[src/rtl/logic_unit_pkg.sv]
// logic_unit_pkg
//   Shared definitions for the bitwise logic unit and other datapath users.
//   op_e     : 3-bit operation select
//   logic_op : single-bit evaluation of an op_e on (a, b); callers apply it
//              per bit to build wider results.
package logic_unit_pkg;

  typedef enum logic [2:0] {
    OP_AND   = 3'b000,
    OP_NAND  = 3'b001,
    OP_OR    = 3'b010,
    OP_NOR   = 3'b011,
    OP_XOR   = 3'b100,
    OP_XNOR  = 3'b101,
    OP_PASSA = 3'b110,
    OP_NOTA  = 3'b111
  } op_e;

  // b is a don't-care for OP_PASSA / OP_NOTA.
  function automatic logic logic_op(input logic a, input logic b, input op_e op);
    logic r;
    case (op)
      OP_AND:   r = a & b;
      OP_NAND:  r = ~(a & b);
      OP_OR:    r = a | b;
      OP_NOR:   r = ~(a | b);
      OP_XOR:   r = a ^ b;
      OP_XNOR:  r = ~(a ^ b);
      OP_PASSA: r = a;
      default:  r = ~a;
    endcase
    return r;
  endfunction

endpackage

[src/rtl/logic_unit_stage.sv]
// logic_unit_stage
//   One valid/data/mode register of the result pipeline.
//   clk, rst     : clock, synchronous active-low reset
//   up_valid/up_data/up_mode : occupant offered by the previous stage
//   down_adv     : next stage can take this stage's occupant this cycle
//   adv          : this stage loads this cycle (empty, or occupant leaving)
//   valid/data/mode : registered occupant
module logic_unit_stage
  import logic_unit_pkg::*;
#(
  parameter int WIDTH = 8
) (
  input  logic             clk,
  input  logic             rst,
  input  logic             up_valid,
  input  logic [WIDTH-1:0] up_data,
  input  logic [2:0]       up_mode,
  input  logic             down_adv,
  output logic             adv,
  output logic             valid,
  output logic [WIDTH-1:0] data,
  output logic [2:0]       mode
);

  // An empty stage always loads, which is what collapses bubbles
  // while later stages stall.
  assign adv = !valid || down_adv;

  always_ff @(posedge clk) begin
    if (!rst) begin
      valid <= 1'b0;
      data  <= '0;
      mode  <= '0;
    end else if (adv) begin
      valid <= up_valid;
      // Payload only loads with a real occupant, so X never walks in.
      if (up_valid) begin
        data <= up_data;
        mode <= up_mode;
      end
    end
  end

endmodule

[src/rtl/logic_unit_pipe.sv]
// logic_unit_pipe
//   WIDTH-bit bitwise logic unit followed by a STAGES-deep valid/ready
//   pipeline with bubble collapse, plus a delivered-result counter.
//   clk, rst                 : clock, synchronous active-low reset
//   in_valid/in_ready        : operand handshake
//   in_a, in_b, in_mode      : operands and op select (op_e encoding)
//   out_valid/out_ready      : result handshake
//   out_data, out_mode       : result and the mode it was computed with
//   res_cnt                  : delivered results, wraps modulo 2^CNT_W
module logic_unit_pipe
  import logic_unit_pkg::*;
#(
  parameter int WIDTH  = 8,
  parameter int STAGES = 2,
  parameter int CNT_W  = 16
) (
  input  logic             clk,
  input  logic             rst,
  input  logic             in_valid,
  output logic             in_ready,
  input  logic [WIDTH-1:0] in_a,
  input  logic [WIDTH-1:0] in_b,
  input  logic [2:0]       in_mode,
  output logic             out_valid,
  input  logic             out_ready,
  output logic [WIDTH-1:0] out_data,
  output logic [2:0]       out_mode,
  output logic [CNT_W-1:0] res_cnt
);

  // Index 0 is the input side; index s+1 is the output of stage s.
  logic [STAGES:0]            vld_pipe;
  logic [STAGES:0][WIDTH-1:0] data_pipe;
  logic [STAGES:0][2:0]       mode_pipe;
  // adv[s] = stage s loads; adv[STAGES] is the downstream ready.
  logic [STAGES:0]            adv;
  logic [WIDTH-1:0]           op_res;

  for (genvar i = 0; i < WIDTH; i++) begin : g_bit
    assign op_res[i] = logic_op(in_a[i], in_b[i], op_e'(in_mode));
  end

  assign vld_pipe[0]  = in_valid;
  assign data_pipe[0] = op_res;
  assign mode_pipe[0] = in_mode;
  assign adv[STAGES]  = out_ready;

  for (genvar s = 0; s < STAGES; s++) begin : g_stage
    logic_unit_stage #(.WIDTH(WIDTH)) u_stage (
      .clk      (clk),
      .rst      (rst),
      .up_valid (vld_pipe[s]),
      .up_data  (data_pipe[s]),
      .up_mode  (mode_pipe[s]),
      .down_adv (adv[s+1]),
      .adv      (adv[s]),
      .valid    (vld_pipe[s+1]),
      .data     (data_pipe[s+1]),
      .mode     (mode_pipe[s+1])
    );
  end

  assign in_ready  = adv[0];
  assign out_valid = vld_pipe[STAGES];
  assign out_data  = data_pipe[STAGES];
  assign out_mode  = mode_pipe[STAGES];

  always_ff @(posedge clk) begin
    if (!rst)                        res_cnt <= '0;
    else if (out_valid && out_ready) res_cnt <= res_cnt + CNT_W'(1);
  end

endmodule

[config.mk]
export PLATFORM = ihp-sg13g2
export DESIGN_NAME = logic_unit_pipe
export DESIGN_NICKNAME = d
export VERILOG_FILES = /design/src/rtl/logic_unit_pkg.sv /design/src/rtl/logic_unit_stage.sv /design/src/rtl/logic_unit_pipe.sv
export SDC_FILE = /design/constraint.sdc
export NUM_CORES = 1
export LEC_CHECK = 0
export BUFFER_PORTS_ARGS = -buffer_cell sg13g2_buf_4
export CORE_UTILIZATION = 54
export CTS_CLUSTER_SIZE = 4
export DETAILED_ROUTE_END_ITERATION = 16
export GPL_TIMING_DRIVEN = 0
export PLACE_DENSITY = 0.82
export SLEW_MARGIN = 5
export SYNTH_ARGS = -nofsm -noshare
export SYNTH_HDL_FRONTEND = slang
export SYNTH_SLANG_ARGS = --single-unit
[constraint.sdc]
create_clock -name clk -period 1.5 [get_ports clk]
set_clock_uncertainty 0.15 [all_clocks]
set_input_delay 0.225 -clock clk [delete_from_list [all_inputs] [get_ports clk]]
set_output_delay 0.225 -clock clk [all_outputs]
set_load 0.02 [all_outputs]
[ihp-sg13g2_excerpts/config.mk]
# Some lines of ihp-sg13g2/config.mk
# The design's config.mk overrides what is set with ?=.
export DONT_USE_CELLS += \
sg13g2_lgcp_1 \
sg13g2_sighold \
sg13g2_slgcp_1 \
sg13g2_dfrbp_2
export IO_PLACER_V ?= Metal2
export IO_PLACER_H ?= Metal3
export MIN_ROUTING_LAYER    ?= Metal2
export MAX_ROUTING_LAYER    ?= Metal5
[ihp-sg13g2_excerpts/tech.lef]
# Some lines of ihp-sg13g2/lef/sg13g2_tech.lef
LAYER Metal1
  TYPE ROUTING ;
  DIRECTION HORIZONTAL ;
  PITCH 0.42 ;
  WIDTH 0.16 ;
END Metal1
LAYER Metal2
  TYPE ROUTING ;
  DIRECTION VERTICAL ;
  PITCH 0.48 ;
  WIDTH 0.20 ;
END Metal2
LAYER Metal3
  TYPE ROUTING ;
  DIRECTION HORIZONTAL ;
  PITCH 0.42 ;
  WIDTH 0.20 ;
END Metal3
LAYER Metal4
  TYPE ROUTING ;
  DIRECTION VERTICAL ;
  PITCH 0.48 ;
  WIDTH 0.20 ;
END Metal4
LAYER Metal5
  TYPE ROUTING ;
  DIRECTION HORIZONTAL ;
  PITCH 0.42 ;
  WIDTH 0.20 ;
END Metal5
# Some lines of ihp-sg13g2/lef/sg13g2_stdcell.lef
SITE CoreSite
  CLASS CORE ;
  SIZE 0.48 BY 3.78 ;
END CoreSite
[ihp-sg13g2_excerpts/setRC.tcl]
# Some lines of ihp-sg13g2/setRC.tcl
# kohm/um and pF/um, for estimates until the routed wires are extracted.
set_layer_rc -layer Metal2 -resistance 2.53519E-03 -capacitance 1.69121E-04
set_layer_rc -layer Metal3 -resistance 1.54329E-03 -capacitance 1.82832E-04
set_layer_rc -layer Metal4 -resistance 6.31424E-04 -capacitance 1.66454E-04
set_layer_rc -layer Metal5 -resistance 6.84051E-04 -capacitance 8.57431E-05
set_wire_rc -signal -resistance 2.07259E-03 -capacitance 1.73072E-04
set_wire_rc -clock -resistance 2.48603E-03 -capacitance 1.44812E-04
[ihp-sg13g2_excerpts/cells.lib]
/* An excerpt, not the whole library; the values are those that the flow read. It holds, for a
   selection of cell families, the type with the most instances after synthesis of run 1. Some cells
   of the worst setup path after synthesis of run 1 are included. Delay tables are given for some
   arcs of that path. Further tables are examples, with their first few index points only.
   Everything else is left out. */
/* ihp-sg13g2/lib/sg13g2_stdcell_typ_1p20V_25C.lib */
library (sg13g2_stdcell_typ_1p20V_25C) {
  delay_model : table_lookup;
  capacitive_load_unit (1,pf);
  leakage_power_unit : "1pW";
  time_unit : "1ns";
  voltage_unit : "1V";
  input_threshold_pct_fall : 50;
  input_threshold_pct_rise : 50;
  nom_temperature : 25;
  nom_voltage : 1.2;
  output_threshold_pct_fall : 50;
  output_threshold_pct_rise : 50;
  slew_lower_threshold_pct_fall : 20;
  slew_lower_threshold_pct_rise : 20;
  slew_upper_threshold_pct_fall : 80;
  slew_upper_threshold_pct_rise : 80;
  operating_conditions (sg13g2_stdcell_typ_1p20V_25C) {
    process : 1;
    temperature : 25;
    voltage : 1.2;
  }
  power_lut_template (POWER_7x7ds1) {
    variable_1 : input_transition_time;
    variable_2 : total_output_net_capacitance;
  }
  lu_table_template (TIMING_DELAY_7x7ds1) {
    variable_1 : input_net_transition;
    variable_2 : total_output_net_capacitance;
  }
  power_lut_template (passive_POWER_7x1ds1) {
    variable_1 : input_transition_time;
  }
  cell (sg13g2_a21oi_1) {
    area : 9.072;
    cell_leakage_power : 114.477;
    pin (Y) {
      direction : "output";
      function : "!((A1*A2)+B1)";
      internal_power () {
        related_pin : "B1";
        rise_power (POWER_7x7ds1) {
          index_1 ("0.0186, 0.0966, 0.174");
          index_2 ("0.001, 0.0234");
          values ( \
            "0.00220478, 0.00264468", \
            "0.00214634, 0.00240001", \
            "0.00229774, 0.00232475" \
          );
        }
      }
    }
    pin (A1) {
      direction : "input";
      capacitance : 0.00301392;
    }
    pin (A2) {
      direction : "input";
      capacitance : 0.00304949;
    }
    pin (B1) {
      direction : "input";
      capacitance : 0.00287829;
    }
  }
  cell (sg13g2_buf_4) {
    area : 14.5152;
    pin (X) {
      direction : "output";
      function : "A";
      timing () {
        related_pin : "A";
        timing_sense : positive_unate;
        timing_type : combinational;
        cell_fall (TIMING_DELAY_7x7ds1) {
          index_1 ("0.0186, 0.0966, 0.174, 0.3294, 0.6408, 1.263, 2.5074");
          index_2 ("0.001, 0.0936, 0.156, 0.2592, 0.432, 0.72, 1.2");
          values ( \
            "0.0624446, 0.126646, 0.162059, 0.219971, 0.3164, 0.47678, 0.744084", \
            "0.0998451, 0.165055, 0.200625, 0.258456, 0.354944, 0.515315, 0.782426", \
            "0.124525, 0.191821, 0.227359, 0.285247, 0.381483, 0.541902, 0.809068", \
            "0.159644, 0.231784, 0.267445, 0.325087, 0.421314, 0.581694, 0.848629", \
            "0.206049, 0.287523, 0.324136, 0.381138, 0.476863, 0.636349, 0.903047", \
            "0.260422, 0.356317, 0.393672, 0.451581, 0.546171, 0.704788, 0.970741", \
            "0.316414, 0.433542, 0.476436, 0.536923, 0.632485, 0.792146, 1.05667" \
          );
        }
      }
    }
    pin (A) {
      direction : "input";
      capacitance : 0.00370215;
    }
  }
  cell (sg13g2_dfrbpq_1) {
    area : 48.9888;
    cell_leakage_power : 510.516;
    pin (Q) {
      direction : "output";
      function : "IQ";
    }
    pin (CLK) {
      direction : "input";
      capacitance : 0.00276968;
      internal_power () {
        rise_power (passive_POWER_7x1ds1) {
          index_1 ("0.0186, 0.0966");
          values ( \
            "0.0110468, 0.0106605" \
          );
        }
      }
    }
    pin (D) {
      direction : "input";
      capacitance : 0.00141962;
    }
    pin (RESET_B) {
      direction : "input";
      capacitance : 0.00508666;
    }
    ff (IQ,IQN) {
      clear : "RESET_B'";
      clocked_on : "CLK";
      next_state : "D";
    }
  }
  cell (sg13g2_nand3_1) {
    area : 9.072;
    cell_leakage_power : 87.1848;
    pin (Y) {
      direction : "output";
      function : "!(A*B*C)";
    }
    pin (A) {
      direction : "input";
      capacitance : 0.00287977;
    }
    pin (B) {
      direction : "input";
      capacitance : 0.00300949;
    }
    pin (C) {
      direction : "input";
      capacitance : 0.00297917;
    }
  }
  cell (sg13g2_nand4_1) {
    area : 10.8864;
    pin (Y) {
      direction : "output";
      function : "!(A*B*C*D)";
      timing () {
        related_pin : "C";
        timing_sense : negative_unate;
        timing_type : combinational;
        cell_fall (TIMING_DELAY_7x7ds1) {
          index_1 ("0.0186, 0.0966, 0.174, 0.3294, 0.6408, 1.263, 2.5074");
          index_2 ("0.001, 0.0234, 0.039, 0.0648, 0.108, 0.18, 0.3");
          values ( \
            "0.0791897, 0.257114, 0.379621, 0.581898, 0.920276, 1.48483, 2.42468", \
            "0.10484, 0.287102, 0.410026, 0.612881, 0.951772, 1.51633, 2.45636", \
            "0.122763, 0.31317, 0.436788, 0.639716, 0.978718, 1.5433, 2.48382", \
            "0.149237, 0.359991, 0.487556, 0.692292, 1.03187, 1.59691, 2.53813", \
            "0.184844, 0.43981, 0.57861, 0.793643, 1.13878, 1.70466, 2.64554", \
            "0.231357, 0.56474, 0.728882, 0.968928, 1.3381, 1.91894, 2.86522", \
            "0.305536, 0.750595, 0.96008, 1.24848, 1.67121, 2.30329, 3.28792" \
          );
        }
      }
    }
    pin (A) {
      direction : "input";
      capacitance : 0.00287103;
    }
    pin (B) {
      direction : "input";
      capacitance : 0.00301034;
    }
    pin (C) {
      direction : "input";
      capacitance : 0.00302907;
    }
    pin (D) {
      direction : "input";
      capacitance : 0.00299934;
    }
  }
  cell (sg13g2_nor2_1) {
    area : 7.2576;
    cell_leakage_power : 82.9235;
    pin (Y) {
      direction : "output";
      function : "!(A+B)";
    }
    pin (A) {
      direction : "input";
      capacitance : 0.00304068;
    }
    pin (B) {
      direction : "input";
      capacitance : 0.00291906;
    }
  }
  cell (sg13g2_or3_1) {
    area : 12.7008;
    pin (X) {
      direction : "output";
      function : "(A+B+C)";
      timing () {
        related_pin : "C";
        timing_sense : positive_unate;
        timing_type : combinational;
        cell_fall (TIMING_DELAY_7x7ds1) {
          index_1 ("0.0186, 0.0966, 0.174, 0.3294, 0.6408, 1.263, 2.5074");
          index_2 ("0.001, 0.0234, 0.039, 0.0648, 0.108, 0.18, 0.3");
          values ( \
            "0.11264, 0.18736, 0.225768, 0.284654, 0.381402, 0.541525, 0.807811", \
            "0.141305, 0.216676, 0.254781, 0.314059, 0.410709, 0.570823, 0.837259", \
            "0.164365, 0.241043, 0.27962, 0.339115, 0.436031, 0.596188, 0.862563", \
            "0.199386, 0.278259, 0.316905, 0.37684, 0.474305, 0.634851, 0.901166", \
            "0.247848, 0.333104, 0.372336, 0.432446, 0.529649, 0.690653, 0.957826", \
            "0.310212, 0.407046, 0.448191, 0.509213, 0.606431, 0.766258, 1.0334", \
            "0.393843, 0.510343, 0.555991, 0.619816, 0.718433, 0.879112, 1.14576" \
          );
        }
      }
    }
    pin (A) {
      direction : "input";
      capacitance : 0.00259423;
    }
    pin (B) {
      direction : "input";
      capacitance : 0.00252763;
    }
    pin (C) {
      direction : "input";
      capacitance : 0.00240308;
    }
  }
}
Use of the excerpt's cells after synthesis of run 1
{ "synth_cells_by_type": {"columns": ["lib_cell", "n", "total_area_um2"], "rows": [
  ["dfrbpq_1", 40, 1959.6],
  ["a21oi_1", 25, 226.8],
  ["nand3_1", 22, 199.6],
  ["nor2_1", 20, 145.2],
  ["or3_1", 5, 63.5],
  ["nand4_1", 4, 43.5],
  ["buf_4", 1, 14.5],
  ["types not in the excerpt (22)", 131, 1413.4],
  ["total", 248, 4066.1]
]} }

Worst setup path after synthesis of run 1, arc by arc
No wires, ideal clock.
{ "synth_path_start": {"kind": "flip-flop to flip-flop", "launch_clk_at_ns": 0.0000} }
{ "synth_arcs": {"columns": ["lib_cell", "pins", "edge_in_out", "input_slew_ns", "fanout", "load_pF", "arc_delay_ns"], "rows": [
  ["dfrbpq_1", "CLK->Q", "rise->rise", 0.0000, 6, 0.0340, 0.2418],
  ["and4_1", "C->X", "rise->rise", 0.1455, 1, 0.0087, 0.2066],
  ["buf_8", "A->X", "rise->rise", 0.0622, 7, 0.0234, 0.0858],
  ["nand4_1", "C->Y", "rise->fall", 0.0272, 3, 0.0087, 0.1430],
  ["buf_4", "A->X", "fall->fall", 0.1465, 10, 0.0300, 0.1366],
  ["or3_1", "C->X", "fall->fall", 0.0418, 1, 0.0030, 0.1279],
  ["a21oi_1", "A2->Y", "fall->rise", 0.0345, 1, 0.0014, 0.0631]
]} }
{ "synth_path_end": {"t_arrival_ns": 1.0049, "required_time_ns": 1.2235, "setup_slack_ns": 0.2186} }

==> reports/summary.txt, run 1 <==
Post-Syn Instances: 248
CTS Buffer Depth: 2
Via Count: 1,872
Unrepaired setup endpoints after global routing: false
Yosys cell types: 29
Final Hold Vio Count: 0
Area delta synth->final: 29.9%
Wire length on Metal2: 4010 µm
Pleak: 155 nW
Number of global-route vias before repair: 1,903
Crit start category: register
Drt pass-1 iters: 4
Power per cell area: 403 nW/µm²
Maxcap violations: 0
Status: finished, final reports clean
Worst-Margin Slew: 0.348 ns
Max-fanout violation count: 0
Fin area: 5280 µm²
Highest routed layer: Metal4
Most common cell in the netlist: dfrbpq_1
DR WL/cell: 20.2 µm
Largest net degree at the start of global routing: 9
YS warnings: 1
Total clock sinks: 40
Total power: 2.13 mW
Setup Crit Path Kind: register to register
IO Port Bufs: 50
Die area: 14,800 µm²
Final wirelength: 7180 µm
Multi-input logic area: 1860 µm²
Tapcells: 0
Post-synthesis sequential area ratio: 48.2%
Peak supply drop: 0.00259 V
Skew-Pair Late Insertion Delay: 0.23 ns
Tmin final: 1.38 ns
Initial core utilization: 56.6%
Die Wd: 122 µm
Critical Path AT: 1.33 ns
Util after Layout: 73.5%
Placed Area: 5140 µm²
Global Route Usage Sum: 7.15%
Fraction of layout cells with a size suffix above 1: 19.4%
Achievable Freq: 0.726 GHz
Seq cells post-synth: 40
DRC errors left: 0
Final setup fails: 0
Core Footprint: 7190 µm²
CP max FO: 8
FF+latch area: 1960 µm²
Final worst setup slack: 0.123 ns
Initial DRC count: 76
Slew margin rel.: 86.1%
Detail-routed via count per cell: 5.26
Setup crit end kind: register
CP required: 1.45 ns
Fill count: 319
Final non-filler cell total: 356
GR Overflow Total: 0
# rows: 22
Post-place setup slack: -0.0824 ns
Top FF cell, synth: dfrbpq_1
Clk slew on worst S/H paths: 0.04 ns
First-pass GRT wire length: 11,500 µm
Die H: 122 µm
Synth cell count leaders: 40 x dfrbpq_1, 25 x a21oi_1, 22 x nand3_1
Initial antenna violation count: 0
Final Cycle Share: 91.8%
WL Metal3: 3090 µm
Inst Count DP: 346
Syn avg cell area: 16.4 µm²
Largest cells by area after synthesis: dfrbpq_1 48%, mux2_1 5.8%, a21oi_1 5.6%, nand3b_1 5.0%, nand3_1 4.9%
Nets: 381
WHS Path Cells: 3
Mapped cell area: 4070 µm²
CTS root buffer: buf_4
RePlAce Congestion: 0.507
Final Max Slew Viols: 0
CTS Buf Count: 9
Final antenna diode count: 0
I/O pin count: 52
Yosys top cell by area: dfrbpq_1
Worst Hold Class: input pin to register
Post-route ant nets: 0
Wire length on Metal4: 84 µm
Detailed Place HPWL: 5750 µm
Synth top area share: 48.2%
CTS tree: done
CTS H-tree depth: 3
R2R depth: 7
[cells by family after synthesis]
family	synth area share, %
simple gates	27.3
flops	48.2
compound gates	9.42
buf+inv	5.89
mux	5.80
xor+xnor	3.21
other cells	0.178
[cell usage in the layout (no fill, tap or decap), types with 14 or more instances in the layout]
| cell | synthesis | layout |
|---|---|---|
| nor2_1 | 20 | 20 |
| nand3b_1 | 16 | 16 |
| and2_1 | 14 | 14 |
| buf_1 | 16 | 25 |
| a21oi_1 | 25 | 25 |
| dfrbpq_1 | 40 | 38 |
| nand2_1 | 17 | 17 |
| buf_4 | 1 | 60 |
| nand3_1 | 22 | 22 |
| tiehi | 1 | 40 |
[path summary, 6_finish.rpt]
kind	start	slack, ns	endpoint
worst max-delay path	g_stage[1].u_stage.valid	0.12	res_cnt[12]
worst min-delay path	in_mode[0]	0.02	g_stage[0].u_stage.mode[0]
worst max register to register	g_stage[1].u_stage.valid	0.12	res_cnt[12]
worst min register to register	g_stage[0].u_stage.mode[1]	0.15	g_stage[0].u_stage.mode[1]
[per-layer routing]
layer / track usage, % / up-vias
Metal4: 0 / 0
Metal2: 18.4 / 793
Metal3: 11.1 / 25
Metal1: - / 1054
Metal5: 0 / -
[metrics by stage]
step / hold WS [ns] / setup TNS [ns]
after floorplan: 0.123 / 0
after global placement: 0.135 / 0
after detailed placement: 0.137 / -0.292
after CTS: 0.0109 / 0
after global routing: 0.00923 / 0
final: 0.0220 / 0
[where the power goes]
group          internal, mW  total [mW]  switching, mW
clock                 0.219       0.445          0.226
combinational        0.0936       0.185         0.0919
sequential             1.48        1.50         0.0133
total                  1.80        2.13          0.331
[timing repair]
item | in CTS | in global routing
setup endpoints to repair | 4 | 4
gates resized for setup | 0 | 3
setup buffers | 1 | 0
hold buffers | 0 | 0
[state kept, by name, indices dropped and copies added (netlist names)]
register               count
g_stage.u_stage.data      16
g_stage.u_stage.mode       6
g_stage.u_stage.valid      2
res_cnt                   16
[cell type report]
| type | count | area share [%] |
|---|---|---|
| buffer | 21 | 3.71 |
| clock buffer | 9 | 2.47 |
| inverter | 8 | 0.824 |
| multi-input combinational | 178 | 35.2 |
| sequential | 40 | 37.2 |
| tie | 40 | 5.49 |
| timing repair buffer | 60 | 15.1 |
[critical path, cell delays in order (launching register included)]
cell,delay [ns]
dfrbpq_2,0.22
and4_1,0.19
buf_8,0.09
nand4_1,0.16
buf_4,0.13
buf_2,0.11
or3_1,0.14
a21oi_1,0.07
Power figures use the tool's default switching activity.
==> run 2: changes to the inputs <==
--- a/config.mk
+++ b/config.mk
@@ -5,6 +5,7 @@
 export SDC_FILE = /design/constraint.sdc
 export NUM_CORES = 1
 export LEC_CHECK = 0
+export ABC_AREA = 1
 export BUFFER_PORTS_ARGS = -buffer_cell sg13g2_buf_4
 export CORE_UTILIZATION = 54
 export CTS_CLUSTER_SIZE = 4
==> run 2 against run 1 <==
Non-clock buffer count is 12 higher. Sequential power about the same. Die area is 3.0% higher. Wire length rose by 15%. Critical path type unchanged. Highest routed layer unchanged.
==> reports/summary.txt, run 2 <==
First-pass GRT wire length: 13,500 µm
CP required: 1.45 ns
Hold slack: 0.0773 ns
CTS tree: done
Final Hold Vio Count: 0
Peak supply drop: 0.00209 V
Initial core utilization: 55.2%
Tapcells: 0
Mapped cell area: 4240 µm²
Final setup fails: 0
RePlAce Congestion: 0.509
Die Wd: 124 µm
CTS root buffer: buf_4
CTS Buffer Depth: 2
Status: finished, final reports clean
FF-to-FF setup slack: 0.05 ns
Maxcap violations: 0
Largest cells by area after synthesis: dfrbpq_1 46%, nand2_1 9.4%, o21ai_1 7.7%, a21oi_1 6.4%, nor3_1 6.0%
# rows: 23
Initial DRC count: 126
DR WL/cell: 18.7 µm
Skew-Pair Late Insertion Delay: 0.22 ns
Clk slew on worst S/H paths: 0.04 ns
WL Metal3: 3470 µm
Core Footprint: 7680 µm²
CTS H-tree depth: 3
Most common cell in the netlist: nand2_1
Nets: 467
Post-synthesis sequential area ratio: 46.2%
DRC errors left: 0
Max-fanout violation count: 0
Commonest non-fill, non-tap cell in the layout: buf_4
Post-route ant nets: 0
Net Switching: 0.381 mW
Worst Hold Class: input pin to register
Largest net degree at the start of global routing: 9
Worst-Margin Slew: 0.530 ns
Clock power frac: 19.8%
Number of global-route vias before repair: 2,317
Setup Crit Path Kind: register to register
Crit start category: register
Die area: 15,300 µm²
Unrepaired setup endpoints after global routing: true
Detailed Place HPWL: 6510 µm
Slew margin rel.: 78.8%
Pleak: 166 nW
Total clock sinks: 40
Largest registers: g_stage.u_stage.data (16), res_cnt (16), g_stage.u_stage.mode (6)
Synth cell count leaders: 55 x nand2_1, 41 x inv_1, 40 x dfrbpq_1
Total power: 2.21 mW
Top FF cell, synth: dfrbpq_1
Inst Count DP: 415
Initial antenna violation count: 0
Final Max Slew Viols: 0
Syn avg cell area: 13.2 µm²
Final wirelength: 8270 µm
Post-Syn Instances: 321
Seq cells post-synth: 40
Power per cell area: 396 nW/µm²
Drt pass-1 iters: 4
Final non-filler cell total: 442
GR Overflow Total: 0
Pint: 1.83 mW
IO Port Bufs: 48
Achievable Freq: 0.691 GHz
Yosys cell types: 20
Setup crit end kind: register
Yosys top cell by area: dfrbpq_1
Most frequent cells in the layout: 57 x buf_4, 54 x nand2_1, 43 x buf_1
Area delta synth->final: 31.4%
Wire length on Metal4: 148 µm
Critical Path AT: 1.39 ns
Wire length on Metal2: 4640 µm
CP max FO: 4
Synth top area share: 46.2%
Tmin final: 1.45 ns
Global Route Usage Sum: 7.62%
I/O pin count: 52
YS warnings: 1
Final antenna diode count: 0
Via Count: 2,334
Seq pwr share: 68.6%
Final Cycle Share: 96.4%
Combinational group share of total power: 11.6%
Hold buffer count at cts: 0
Detail-routed via count per cell: 5.28
Sw frac: 17.3%
Die H: 124 µm
Fraction of layout cells with a size suffix above 1: 17.6%
CTS Buf Count: 9
-- run 2: worst max-delay path, cell delays in order, from the launching register on --
cell and delay, ns:
dfrbpq_2 0.21, nand2_2 0.09, inv_4 0.04, nand4_1 0.11, buf_2 0.11, nor3_2 0.09
nand4_1 0.16, nor3_2 0.16, nand2_2 0.09, nand2b_2 0.04, nor2b_2 0.09
-- run 2: routing by layer --
metal   global-route usage, %  vias to the layer above  share of wire (%)
Metal5                      0                        -                  0
Metal4                      0                        0                1.8
Metal3                   11.5                       41                 42
Metal2                   20.1                     1013                 56
Metal1                      -                     1280                  -
-- run 2: cell type report --
cell class	count	area, µm²
Sequential cell	40	1970
Tie cell	40	290
Timing Repair Buffer	73	882
Multi-Input combinational cell	219	1920
Buffer	20	145
Fill cell	362	2110
Inverter	41	232
Clock buffer	9	131
-- run 2: repair_timing --
| action | CTS | global route |
|---|---|---|
| resized for setup | 6 | 7 |
| cloned | 0 | 0 |
| setup endpoints to repair | 11 | 10 |
| pin swaps | 7 | 7 |
| setup buffers | 11 | 8 |
-- run 2: logic make-up (layout without fill, tap and decap cells) --
logic type,Yosys count,after routing,synth area share [%]
AO/OA/AOI/OAI,70,70,15.4
buffers and inverters,61,143,8.69
flip-flops,40,40,46.2
AND/OR/NAND/NOR,149,149,29.5
other,1,40,0.171
-- run 2: metrics by stage --
stage	util (%)	instance area [µm²]	worst slack [ns]	TNS, ns
finish	72.5	5570	0.0539	0
global route	72.5	5570	-0.0982	-0.268
global placement	68.0	5220	-0.217	-1.15
CTS	71.6	5490	-0.0420	-0.0420
floorplan	-	4520	-0.00685	-0.00685
detailed placement	68.6	5270	-0.301	-2.47
-- run 2: path summary, 6_finish.rpt --
check | startpoint | end | cells past startpoint
max reg2reg | g_stage[1].u_stage.valid | res_cnt[15] | 10
min reg2reg | g_stage[1].u_stage.mode[0] | g_stage[1].u_stage.mode[0] | 2
max | g_stage[1].u_stage.valid | res_cnt[15] | 10
min | in_mode[1] | g_stage[0].u_stage.mode[1] | 3
-- run 2: power groups by stage --
stage | sequential [mW] | combinational (mW) | clock [mW]
finish | 1.51 | 0.255 | 0.437
global route | 1.52 | 0.285 | 0.487
CTS | 1.51 | 0.249 | 0.453
detailed placement | 1.53 | 0.246 | 0
global placement | 1.53 | 0.234 | 0
floorplan | 1.53 | 0.146 | 0
